[src/rtl/alu_seq_pkg.sv]
// Shared definitions for the ALU command sequencer: unit-select codes,
// opcode field positions and the sequencer FSM state encoding.
package alu_seq_pkg;

    localparam logic [1:0] UNIT_ARITH = 2'b00;
    localparam logic [1:0] UNIT_LOGIC = 2'b01;
    localparam logic [1:0] UNIT_CMP   = 2'b10;
    localparam logic [1:0] UNIT_SHIFT = 2'b11;

    localparam int OPC_UNIT_HI = 3;
    localparam int OPC_UNIT_LO = 2;
    localparam int OPC_FUN_HI  = 1;
    localparam int OPC_FUN_LO  = 0;

    typedef enum logic [1:0] {
        ST_IDLE  = 2'b00,
        ST_ISSUE = 2'b01,
        ST_WAIT  = 2'b10,
        ST_DONE  = 2'b11
    } seq_state_e;

    // Bit order of the returned vector: {shift, cmp, logic, arith}
    function automatic logic [3:0] unit_onehot(input logic [1:0] unit);
        return 4'b0001 << unit;
    endfunction

endpackage

[src/rtl/alu_result_mux.sv]
// Combinational 4:1 select of the execution units' {OUT, Flag} pairs,
// steered by the sequencer's latched unit-select register.
module alu_result_mux
    import alu_seq_pkg::*;
#(
    parameter int WIDTH = 16
) (
    input  logic [1:0]         sel,
    input  logic [2*WIDTH-1:0] arith_out,
    input  logic               arith_flag,
    input  logic [2*WIDTH-1:0] logic_out,
    input  logic               logic_flag,
    input  logic [2*WIDTH-1:0] cmp_out,
    input  logic               cmp_flag,
    input  logic [2*WIDTH-1:0] shift_out,
    input  logic               shift_flag,
    output logic [2*WIDTH-1:0] out,
    output logic               flag
);

    always_comb begin
        out  = '0;
        flag = 1'b0;
        case (sel)
            UNIT_ARITH: begin out = arith_out; flag = arith_flag; end
            UNIT_LOGIC: begin out = logic_out; flag = logic_flag; end
            UNIT_CMP:   begin out = cmp_out;   flag = cmp_flag;   end
            UNIT_SHIFT: begin out = shift_out; flag = shift_flag; end
            default:    begin out = '0;        flag = 1'b0;       end
        endcase
    end

endmodule

[src/rtl/alu_op_sequencer.sv]
// Command front-end for the ALU units: accept, issue one-cycle enable, wait for flag, return result.
// Optional WAIT timeout is compiled in with ALU_SEQ_TIMEOUT_EN.
module alu_op_sequencer
    import alu_seq_pkg::*;
#(
    parameter int WIDTH   = 16,
    parameter int TIMEOUT = 8
) (
    input  logic               clk,
    input  logic               RST,
    input  logic               CMD_VALID,
    output logic               CMD_READY,
    input  logic [3:0]         CMD_OPC,
    input  logic [WIDTH-1:0]   CMD_A,
    input  logic [WIDTH-1:0]   CMD_B,
    output logic [WIDTH-1:0]   A,
    output logic [WIDTH-1:0]   B,
    output logic [1:0]         ALU_FUN,
    output logic               Arith_Enable,
    output logic               Logic_Enable,
    output logic               CMP_Enable,
    output logic               Shift_Enable,
    input  logic [2*WIDTH-1:0] Arith_OUT,
    input  logic [2*WIDTH-1:0] Logic_OUT,
    input  logic [2*WIDTH-1:0] CMP_OUT,
    input  logic [2*WIDTH-1:0] SHIFT_OUT,
    input  logic               Arith_Flag,
    input  logic               Logic_Flag,
    input  logic               CMP_Flag,
    input  logic               SHIFT_Flag,
    output logic               RES_VALID,
    input  logic               RES_READY,
    output logic [2*WIDTH-1:0] RES_DATA,
    output logic [1:0]         RES_UNIT,
    output logic               RES_ERR
);

    seq_state_e         state_q, state_d;
    logic [WIDTH-1:0]   a_q, a_d;
    logic [WIDTH-1:0]   b_q, b_d;
    logic [1:0]         fun_q, fun_d;
    logic [1:0]         unit_q, unit_d;
    logic [2*WIDTH-1:0] res_data_q, res_data_d;
    logic [1:0]         res_unit_q, res_unit_d;
    logic               res_err_q, res_err_d;
    logic [3:0]         enable;
    logic               cmd_ready;
    logic               res_valid;
    logic [2*WIDTH-1:0] sel_out;
    logic               sel_flag;

`ifdef ALU_SEQ_TIMEOUT_EN
    localparam int CNT_W = $clog2(TIMEOUT + 1);
    logic [CNT_W-1:0] cnt_q, cnt_d;
`endif

    alu_result_mux #(.WIDTH(WIDTH)) u_result_mux (
        .sel        (unit_q),
        .arith_out  (Arith_OUT),
        .arith_flag (Arith_Flag),
        .logic_out  (Logic_OUT),
        .logic_flag (Logic_Flag),
        .cmp_out    (CMP_OUT),
        .cmp_flag   (CMP_Flag),
        .shift_out  (SHIFT_OUT),
        .shift_flag (SHIFT_Flag),
        .out        (sel_out),
        .flag       (sel_flag)
    );

    always_comb begin
        state_d    = state_q;
        a_d        = a_q;
        b_d        = b_q;
        fun_d      = fun_q;
        unit_d     = unit_q;
        res_data_d = res_data_q;
        res_unit_d = res_unit_q;
        res_err_d  = res_err_q;
        enable     = 4'b0000;
        cmd_ready  = 1'b0;
        res_valid  = 1'b0;
`ifdef ALU_SEQ_TIMEOUT_EN
        cnt_d      = cnt_q;
`endif
        case (state_q)
            ST_IDLE: begin
                cmd_ready = 1'b1;
                if (CMD_VALID) begin
                    a_d     = CMD_A;
                    b_d     = CMD_B;
                    fun_d   = CMD_OPC[OPC_FUN_HI:OPC_FUN_LO];
                    unit_d  = CMD_OPC[OPC_UNIT_HI:OPC_UNIT_LO];
                    state_d = ST_ISSUE;
                end
            end
            ST_ISSUE: begin
                enable  = unit_onehot(unit_q);
                state_d = ST_WAIT;
`ifdef ALU_SEQ_TIMEOUT_EN
                cnt_d   = '0;
`endif
            end
            ST_WAIT: begin
                // A flag arriving on the final timeout cycle still counts as a real result
                if (sel_flag) begin
                    res_data_d = sel_out;
                    res_unit_d = unit_q;
                    res_err_d  = 1'b0;
                    state_d    = ST_DONE;
                end
`ifdef ALU_SEQ_TIMEOUT_EN
                else if (cnt_q == CNT_W'(TIMEOUT - 1)) begin
                    res_data_d = '0;
                    res_unit_d = unit_q;
                    res_err_d  = 1'b1;
                    state_d    = ST_DONE;
                end else begin
                    cnt_d = cnt_q + CNT_W'(1);
                end
`endif
            end
            ST_DONE: begin
                res_valid = 1'b1;
                if (RES_READY) begin
                    state_d = ST_IDLE;
                end
            end
            default: state_d = ST_IDLE;
        endcase
    end

    always_ff @(posedge clk or negedge RST) begin
        if (!RST) begin
            state_q    <= ST_IDLE;
            a_q        <= '0;
            b_q        <= '0;
            fun_q      <= '0;
            unit_q     <= '0;
            res_data_q <= '0;
            res_unit_q <= '0;
            res_err_q  <= 1'b0;
        end else begin
            state_q    <= state_d;
            a_q        <= a_d;
            b_q        <= b_d;
            fun_q      <= fun_d;
            unit_q     <= unit_d;
            res_data_q <= res_data_d;
            res_unit_q <= res_unit_d;
            res_err_q  <= res_err_d;
        end
    end

`ifdef ALU_SEQ_TIMEOUT_EN
    always_ff @(posedge clk or negedge RST) begin
        if (!RST) begin
            cnt_q <= '0;
        end else begin
            cnt_q <= cnt_d;
        end
    end
`endif

    assign CMD_READY    = cmd_ready;
    assign A            = a_q;
    assign B            = b_q;
    assign ALU_FUN      = fun_q;
    assign Arith_Enable = enable[0];
    assign Logic_Enable = enable[1];
    assign CMP_Enable   = enable[2];
    assign Shift_Enable = enable[3];
    assign RES_VALID    = res_valid;
    assign RES_DATA     = res_data_q;
    assign RES_UNIT     = res_unit_q;
    assign RES_ERR      = res_err_q;

endmodule

[config.mk]
export PLATFORM = asap7
export DESIGN_NAME = alu_op_sequencer
export DESIGN_NICKNAME = d
export VERILOG_FILES = /design/src/rtl/alu_seq_pkg.sv /design/src/rtl/alu_result_mux.sv /design/src/rtl/alu_op_sequencer.sv
export SDC_FILE = /design/constraint.sdc
export NUM_CORES = 1
export LEC_CHECK = 0
export BUFFER_PORTS_ARGS = -buffer_cell BUFx2_ASAP7_75t_R
export CAP_MARGIN = 20
export CORE_MARGIN = 1
export CORE_UTILIZATION = 53
export CORNER = TC
export DETAILED_ROUTE_END_ITERATION = 10
export HOLD_SLACK_MARGIN = 2.0
export PLACE_DENSITY = 0.9
export SETUP_SLACK_MARGIN = 30.0
export SYNTH_ARGS = -nofsm -noshare
export SYNTH_HDL_FRONTEND = slang
export SYNTH_SLANG_ARGS = --single-unit
export TNS_END_PERCENT = 50
[constraint.sdc]
# times in ps, capacitances in fF
create_clock -name clk -period 580 [get_ports clk]
set_clock_uncertainty 10 [all_clocks]
set_input_delay 145 -clock clk [delete_from_list [all_inputs] [get_ports clk]]
set_output_delay 145 -clock clk [all_outputs]
set_load 1 [all_outputs]
======== Word-level counts from Yosys, hierarchy flattened ========
Cells that the tools add are included.
storage, ports and cells
  logic and storage cells ................. 31
  output and inout port bits .............. 75
  bits of input ports ..................... 172
  bits in registers ....................... 72
cells by class
  reduce and logical (&&, ||, !) cells .... 5
  muxes and demuxes ....................... 9
  shifts and indexed selects .............. 1
  equal/unequal tests ..................... 9
operators with widths
  cell                                                                   number
  32-bit one-hot mux with 4 select lines                                 1
  2-bit equality test, second input constant                             4
  2-bit one-hot mux with 4 select lines                                  1
  2-bit 2-to-1 mux                                                       3
  2-bit != test, second input constant                                   3
  2-bit by 1-bit equality test with 1-bit output, second input constant  2
  2-bit zero test                                                        2
  4-bit 2-to-1 mux                                                       1
  1-bit one-hot mux with 4 select lines                                  1
  2-bit AND reduction                                                    2
  1-bit by 2-bit << shifter with 4-bit output, first input constant      1
  3-bit AND reduction                                                    1
  1-bit 2-to-1 mux                                                       2

======== Depth between registers and ports, before layout ========
Gate-level depths: netlist of run 1.
  depth after elaboration ................. 4
  gate-level depth with buffers ........... 6

======== By module ========
A second synthesis of run 1 with hierarchy kept.
unflattened totals
  cells, all modules ...................... 573
  area total of the unflattened synthesis .. 70.436 sq um
by module, submodules not included
  module            area each (sq um)  cells an instance  sequential area each (sq um)  instances
  alu_op_sequencer  47.691             320                27.294                        1
  alu_result_mux    22.745             253                0.000                         1

======== Worst setup path after synthesis of run 1 ========
OpenSTA, ideal clock, no wires.
  path type ............................... register to output
  start point ............................. register unit_q[0]
  end point ............................... output Shift_Enable
  stages on the path, launching flop included .. 5
  required time ........................... 425.0 ps
  data arrival time ....................... 182.7 ps
  path slack .............................. 242.3 ps
  cells stage by stage .................... DFFASRHQNx1 BUFx12f BUFx2 OR4x1 INVx1
between the ends
  cells in the longest elaborated chain, start to end .. 2
ends and longest elaborated chain
  element                                      line                     source
  start, declared                              alu_op_sequencer.sv:42   logic [1:0] unit_q, unit_d;
  start signal, assigned                       alu_op_sequencer.sv:148  unit_q <= unit_d;
  1-bit by 2-bit << shifter with 4-bit output  alu_seq_pkg.sv:24        return 4'b0001 << unit;
  4-bit 2-to-1 mux                             alu_op_sequencer.sv:86   case (state_q)
  end, declared                                alu_op_sequencer.sv:22   output logic Shift_Enable,
Every way passes these cells.

======== Worst setup path after layout of run 1 ========
  start point ............................. register unit_q[1]
  end point ............................... output Shift_Enable
The elaborated chain is that of the path after synthesis.

==> results of run 1 <==
==> synthesized netlist by cell type (all sizes together) <==
cell type and number:
INV 140, AOI21 1, OA21 4, NOR2 37, OA211 66, TIEHI 1
NOR3 1, AO221 1, OAI21 32, AND3 4, AO21 35, DFFASRHQN 72
OR5 32, AND2 1, NAND2 68, BUF 46, TIELO 1, OR4 2
OR3 1
==> power by group <==
group	internal (uW)	switching, uW	total [uW]
clock	34.7	59.2	93.9
sequential	255	61.7	317
combinational	276	284	560
total	566	405	971
==> metrics by stage <==
step / setup slack, ps / utilization / power (uW) / instances
2_1_floorplan: 242 / - / 786 / 616
3_3_place_gp: 144 / 0.698 / 865 / 905
6_report: 163 / 0.712 / 971 / 921
4_1_cts: 161 / 0.712 / 972 / 921
5_1_grt: 150 / 0.712 / 1010 / 921
3_5_place_dp: 137 / 0.698 / 880 / 905
==> per-layer routing <==
| layer | GRT usage | part of all wire | vias up | wire length [um] |
|---|---|---|---|---|
| M4 | 0.0723 | 0.17 | 111 | 289 |
| M5 | 0.0417 | 0.053 | 2 | 90 |
| M3 | 0.218 | 0.44 | 559 | 759 |
| M6 | 0 | 0 | 2 | 0 |
| M1 | - | - | 2267 | - |
| M7 | 0 | 0 | - | 0 |
| M2 | 0.252 | 0.33 | 3037 | 568 |
==> sequential cells by signal, summed over array words and instances, names as in the netlist <==
name      count
A            16
unit_q        2
ALU_FUN       2
RES_UNIT      2
B            16
state_q       2
RES_DATA     32
==> cells by family after synthesis <==
logic type | after synthesis | share of synthesized area
buffers and inverters | 186 | 0.165
AND/OR/NAND/NOR | 146 | 0.206
AO/OA/AOI/OAI | 139 | 0.224
flip-flops | 72 | 0.404
other | 2 | 0.00129
==> worst register-to-register path, stage by stage (launching register included) <==
cell,delay [ps]
DFFASRHQNx1,100
NAND2x1,36
OA211x2,74
NOR3x2,128
OA21x2,62
==> layout make-up <==
class / instances / share of cell area
Tie cell: 73 / 0.0361
Timing Repair Buffer: 253 / 0.210
Clock inverter: 7 / 0.00988
Sequential cell: 72 / 0.308
Inverter: 140 / 0.0693
Multi-Input combinational cell: 285 / 0.329
Clock buffer: 9 / 0.0104
Tap cell: 82 / 0.0270
==> cells in the final DEF, fill, tap and decap left out, types with 2 or more instances in the layout <==
master and instances:
AND3x1 4, AO21x1 35, BUFx2 245, BUFx3 7, BUFx4 9, DFFASRHQNx1 72
INVx1 139, INVx4 3, NAND2x1 68, NOR2x1 37, OA211x2 66, OA21x2 4
OAI21x1 32, OR4x1 2, OR5x1 32, TIEHIx1 72
==> how the worst max path moves through the flow <==
stage,start,endpoint,depth (start not counted)
floorplan,unit_q[0],Shift_Enable,4
global placement,Arith_Flag,state_q[0],5
detailed placement,Arith_Flag,state_q[0],5
CTS,unit_q[1],Shift_Enable,4
global route,unit_q[1],Shift_Enable,4
finish,unit_q[1],Shift_Enable,4
==> impl_metrics.toml, run 1 <==
[timing]
fin_tns_setup_ps = 0
tightest_slew_ps = 246
finalSetupViolations = 0
final_max_slew_viol_count = 0
fmax_mhz = 2400
rsz0062_at_grt = "false"
finalCritPeriodShare = 0.718
finalHoldViolCount = 0
whs_ps = 45.1
maxSlewHeadroom = 0.232
final.min_clock_period_ps = 417

[cts]
cts_tree = "done"
cts_max_path_buffers = 2
cts_buffers = 9
ctsRootBufferMaster = "BUFx4"
postCtsHoldBufs = 0
postCtsSetupBuffers = 0
cts.clk_slew.worst_paths_ps = 25
htreeDepth = 3
post_cts_resized = 0
cts.sinks = 72
clk_latency_ps = 63

[floorplanning]
chipWidth_um = 13.3
core_area_um2 = 124
dieArea_um2 = 177
floorplan.initialDensity = 0.544
placementRows = 41
fp.dieH_um = 13.3
io_pins = 247

[critical_path]
r2r-start = "unit_q[0]"
crit_chain = "BUFx3, OR4x1, INVx1, BUFx2"
crit_type = "reg -> out"
crit_slowest_cell = "DFFASRHQNx1"
cp-start-kind = "register"
r2r_cells = 4
critPathArrivalTime_ps = 262
cp.buffers_inverters = 3
reg2reg_slack_ps = 164
path_max_fanout = 36
end_kind = "output pin"
crit_family = "buffers and inverters"
r2r_end = "RES_UNIT[1]"
cp_data_required_time_ps = 425
max_stage_delay_ps = 73

[place]
placed_area_um2 = 86.7
place_congestion = 0.595
hpwl_mm = 1.35
io_buffers = 245

[routing]
via_per_inst = 6.49
dr_total_vias = 5978
ant_nets = 0
drt_wl_total_mm = 1.71
routedWlPerCell_um = 1.85
drt_iter0_drc = 150
drc_errors = 0
dr.pass1.iters = 4

[finish]
drive_above_1_share = 0.408
seq_area_um2 = 27.3
nFillCells = 630
finalNetCount = 1006
antenna_cells = 0
multi_input_area_um2 = 29.1
syn_to_final_growth_pct = 30.9
fin_area_um2 = 88.5

[yosys]
post_synth_main_area_contributors = "DFFASRHQNx1, OA211x2, INVx1"
syn-cell-area_um2 = 67.6
ys_seq_area_frac = 0.404
synth-seq-cells = 72
ys.warnings.count = 1
postSynthAreaPerCell_um2 = 0.124
yosysUniqueCellTypes = 24
synthCells = 545
yosys.area.top_type = "DFFASRHQNx1"
yosysTopAreaCellShare = 0.404

[global_route]
track_usage = 0.117
grt_pass1_wl_mm = 2.70
overflow = 0
grt_pass1_vias = 5714
grt_max_degree = 77

[run_status]
status = "completed"

[power_and_ir_drop]
powerDensity_nw_per_um2 = 11000
peakVddDrop_v = 0.00578
leakage_uw = 0.0571

[hold_path]
hold_end = "RES_DATA[7]"
hold_path.class = "reg -> reg"
holdCritStartpoint = "RES_DATA[7]"
hold_depth = 1

[flow_run]
maxCapViolCount = 0
(Power assumes the default switching activity.)
==> inputs of run 2 (changes only) <==
CORE_UTILIZATION = 49   (was 53)
PLACE_DENSITY = 0.85   (was 0.9)
clock period = 393 ps   (was 580 ps; I/O delays follow)
==> run 2 against run 1 <==
  * Die area up 6.9%
  * Utilization shrank 5.3 points
  * Critical path depth down 1
  * Power is 50% higher
  * Clock-buffer cell count increased by 1
  * Global-route usage fell by 0.54 points
  * Routed wire length up 1.7%
  * Clock power increased by 60%
  * Combinational power increased by 51%
  * Register-to-register slack worse by 95 ps
  * Worst hold slack worse by 13 ps
  * Sequential share of layout area is 0.38 points lower
  * Critical path type unchanged
==> impl_metrics.toml, run 2 (same netlist as run 1, synthesis figures left out) <==
[run_status]
status = "completed"

[power_and_ir_drop]
powerDensity_nw_per_um2 = 16300
peakVddDrop_v = 0.00702
leakage_uw = 0.0588

[critical_path]
crit_family = "flip-flops"
r2r_cells = 5
r2r-start = "unit_q[1]"
crit_slowest_cell = "DFFASRHQNx1"
critPathArrivalTime_ps = 243
cp-start-kind = "register"
path_depth = 3
crit_chain = "BUFx10, AND3x1, BUFx2"
end_kind = "output pin"
cp.buffers_inverters = 2
cp_data_required_time_ps = 285
max_stage_delay_ps = 67
critPathLaunch = "unit_q[0]"
path_max_fanout = 82
crit_type = "reg -> out"

[place]
io_buffers = 245
placed_area_um2 = 87.6
hpwl_mm = 1.33
dp_cells = 914
place_congestion = 0.579
place_ws_ps = 69.5

[finish]
largest_register_ffs = 32
final_cell_mix = "BUFx2, INVx1, DFFASRHQNx1, TIEHIx1, NAND2x1"
antenna_cells = 0
fin_area_um2 = 89.6
final_cell_count_no_fill = 931
layout_commonest_cell = "BUFx2"
finalNetCount = 1012
syn_to_final_growth_pct = 32.5
drive_above_1_share = 0.412
seq_area_um2 = 27.3
nFillCells = 744
multi_input_area_um2 = 29.1

[global_route]
grt_pass1_vias = 5571
grt_pass1_wl_mm = 2.76
grt_max_degree = 83
track_usage = 0.112
overflow = 0

[timing]
tightest_slew_ps = 142
rsz0062_at_grt = "false"
finalCritPeriodShare = 0.893
maxSlewHeadroom = 0.555
finalHoldViolCount = 0
final_max_slew_viol_count = 0
finalSetupViolations = 0
worst_slack_ps = 42.2
fmax_mhz = 2850
final.min_clock_period_ps = 351
fin_tns_setup_ps = 0

[routing]
via_per_inst = 6.43
drc_errors = 0
routedWlPerCell_um = 1.87
drt_iter0_drc = 174
routed-wl-m3_um = 743
drt_wl_total_mm = 1.74
dr_wl_m4_um = 294
wl_m2_um = 603
ant_nets = 0
highest_layer = "M5"
dr.pass1.iters = 4
dr_total_vias = 5987

[hold_path]
hold_path.class = "in -> reg"
hold_depth = 2
holdCritStartpoint = "RES_READY"

[cts]
cts_max_path_buffers = 2
postCtsHoldBufs = 0
ctsRootBufferMaster = "BUFx4"
cts_buffers = 9
clk_latency_ps = 64
cts_tree = "done"
cts.sinks = 72
htreeDepth = 3
cts.clk_slew.worst_paths_ps = 26

[floorplanning]
placementRows = 43
fp.dieH_um = 13.7
floorplan.initialDensity = 0.497
core_area_um2 = 136
dieArea_um2 = 189
io_pins = 247
chipWidth_um = 13.7

[flow_run]
maxCapViolCount = 0
## run 2: cell types whose count changed in the layout (fill, tap and decap cells not counted), sizes merged
cell,delta
BUF,+7
INV,-1
## run 2: final timing paths
| path | endpoint | slack, ps |
|---|---|---|
| setup / recovery | Arith_Enable | 42 |
| hold / removal | state_q[1] | 32 |
| setup reg to reg | RES_DATA[28] | 69 |
| hold reg to reg | RES_DATA[23] | 46 |
| max in group asynchronous | A[9] | 236 |
| min in group asynchronous | RES_DATA[6] | 37 |
## run 2: worst reg2reg max path, delay by kind of cell, from the launching register on
family,cells,stage delay [ps]
flops,1,72
buf+inv,2,77
compound gates,2,74
simple gates,1,74
## run 2: per-layer routing
| layer | GRT usage | vias to the layer above |
|---|---|---|
| M6 | 0 | 0 |
| M3 | 0.195 | 545 |
| M4 | 0.0701 | 111 |
| M2 | 0.248 | 3052 |
| M7 | 0 | - |
| M5 | 0.0454 | 0 |
| M1 | - | 2279 |
## run 2: power breakdown
part | total [uW] | internal (uW) | switching, uW | leakage [uW]
Combinational | 848 | 421 | 427 | 0.0442
Clock | 150 | 61.4 | 88.3 | 0.00214
Sequential | 463 | 376 | 86.5 | 0.0124
## run 2: cell type report
cell class / instances / share of cell area
Inverter: 140 / 0.0685
Clock buffer: 10 / 0.0125
Clock inverter: 6 / 0.00911
Timing Repair Buffer: 259 / 0.217
Tap cell: 86 / 0.0280
Tie cell: 73 / 0.0356
Sequential cell: 72 / 0.304
Multi-Input combinational cell: 285 / 0.325
## run 2: timing repair
item,4_1_cts,5_1_grt
endpoints found under the setup margin,2,1
hold endpoints to repair,0,0
cloned,0,0
setup buffers,1,0
resized for setup,0,1
## run 2: per-stage QoR
stage          hold slack (ps)   util  total power (uW)
4_1_cts                   30.3  0.659              1460
2_1_floorplan             44.8      -              1160
5_1_grt                   27.0  0.659              1520
3_5_place_dp              46.6  0.644              1310
3_3_place_gp              46.4  0.644              1300
6_report                  32.4  0.659              1460
==> inputs of run 3 (changes only) <==
CTS_BUF_LIST = BUFx16f_ASAP7_75t_R   (was not set)
==> run 3 against run 2 <==
  * Utilization is 1.5 points higher
  * Sequential power is 0.9% higher
  * First-iteration DRC count is 7.5% higher
  * Global-route usage is 0.22 points higher
  * Clock-buffer cell count is 1 lower
  * Setup slack better by 19 ps
==> impl_metrics.toml, run 3 (same netlist as run 1, synthesis figures left out) <==
[run_status]
status = "completed"

[place]
io_buffers = 245
placed_area_um2 = 87.6
hpwl_mm = 1.33
place_congestion = 0.579

[cts]
ctsRootBufferMaster = "BUFx16f"
cts.clk_slew.worst_paths_ps = 11
cts_max_path_buffers = 2
htreeDepth = 3
clk_latency_ps = 47
cts_tree = "done"
cts_buffers = 9
cts.sinks = 72
postCtsHoldBufs = 0

[critical_path]
crit_slowest_cell = "DFFASRHQNx1"
cp-start-kind = "register"
path_max_fanout = 16
cp.buffers_inverters = 3
max_stage_delay_ps = 68
r2r_end = "RES_DATA[1]"
cp_data_required_time_ps = 285
crit_type = "reg -> out"
reg2reg_slack_ps = 73
crit_chain = "BUFx3, OR4x1, INVx1, BUFx2"
r2r-start = "unit_q[1]"
path_depth = 4
end_kind = "output pin"
crit_family = "flip-flops"
r2r_cells = 5
critPathArrivalTime_ps = 223

[timing]
fin_tns_setup_ps = 0
finalHoldViolCount = 0
maxSlewHeadroom = 0.615
rsz0062_at_grt = "false"
finalSetupViolations = 0
final_max_slew_viol_count = 0
finalCritPeriodShare = 0.843
tightest_slew_ps = 123
fmax_mhz = 3020
final.min_clock_period_ps = 331

[flow_run]
maxCapViolCount = 0

[finish]
antenna_cells = 0
fin_area_um2 = 91.7
final_cell_mix = "BUFx2, INVx1, DFFASRHQNx1, TIEHIx1, NAND2x1"
syn_to_final_growth_pct = 35.6
layout_commonest_cell = "BUFx2"
finalNetCount = 1015
drive_above_1_share = 0.414
nFillCells = 736
largest_register_ffs = 32

[power_and_ir_drop]
swShare = 0.392
internal-power_uw = 972
p_seq_frac = 0.292
p_clk_frac = 0.171
combPwrFrac = 0.537
leakage_uw = 0.0624
powerDensity_nw_per_um2 = 17400
power.net_switching_uw = 626
peakVddDrop_v = 0.00737

[hold_path]
holdCritStartpoint = "RES_DATA[23]"
hold_path.class = "reg -> reg"
hold_end = "RES_DATA[23]"
hold_depth = 1

[floorplanning]
core_area_um2 = 136
floorplan.initialDensity = 0.497
fp.dieH_um = 13.7
chipWidth_um = 13.7
io_pins = 247
dieArea_um2 = 189
placementRows = 43

[global_route]
grt_max_degree = 63
track_usage = 0.114
overflow = 0
grt_pass1_vias = 5639
grt_pass1_wl_mm = 2.81

[routing]
routedWlPerCell_um = 1.90
ant_nets = 0
drt_iter0_drc = 187
drc_errors = 0
dr.pass1.iters = 4
drt_wl_total_mm = 1.78
dr_total_vias = 6051
via_per_inst = 6.48
run 3: power by group through the flow:
| stage | Combinational (uW) | Clock (uW) | Sequential (uW) |
|---|---|---|---|
| after floorplan | 706 | 0 | 455 |
| after global placement | 832 | 0 | 470 |
| after detailed placement | 843 | 0 | 471 |
| after CTS | 849 | 276 | 470 |
| after global routing | 901 | 283 | 473 |
| final | 858 | 274 | 467 |
run 3: worst max-delay path by stage:
stage,end,startpoint
final,Shift_Enable,unit_q[1]
after global routing,Shift_Enable,unit_q[1]
after CTS,Arith_Enable,unit_q[0]
after detailed placement,RES_DATA[15],Arith_Flag
after global placement,RES_DATA[19],Arith_Flag
after floorplan,Shift_Enable,unit_q[0]
run 3: worst register-to-register path, stage delays in order (launching register included):
cell	delay [ps]
DFFASRHQNx1	68
BUFx3	38
OA211x2	56
BUFx3	37
OR5x1	81
OAI21x1	10
run 3: layout make-up:
class / count / area, um2 / share of cell area
tie cells: 73 / 3.19 / 0.0348
multi-input cells: 285 / 29.1 / 0.317
flip-flops and latches: 72 / 27.3 / 0.298
clock buffers: 9 / 2.89 / 0.0315
clock inverters: 7 / 0.875 / 0.00954
inverters: 140 / 6.14 / 0.0669
repair buffers: 262 / 19.7 / 0.215
well taps: 86 / 2.51 / 0.0273
run 3: through the flow:
step / setup WS, ps / power, uW / util / hold WS [ps] / std cells
CTS: 31.5 / 1590 / 0.672 / 46.7 / 931
global placement: 72.9 / 1300 / 0.644 / 46.4 / 914
finish: 61.6 / 1600 / 0.674 / 46.5 / 934
detailed placement: 69.5 / 1310 / 0.644 / 46.6 / 914
floorplan: 102 / 1160 / - / 44.8 / 616
global route: 53.0 / 1660 / 0.674 / 47.3 / 934
run 3: per-layer routing:
layer | GRT usage | vias up | routed length (um)
M7 | 0 | - | 0
M6 | 0 | 0 | 0
M5 | 0.0448 | 0 | 92
M4 | 0.0718 | 106 | 305
M3 | 0.199 | 590 | 764
M2 | 0.253 | 3070 | 615
M1 | - | 2285 | -
run 3: what timing repair did:
item,CTS,global route
setup buffers,0,3
cloned,1,0
resized for setup,1,0
setup endpoints to repair,2,2
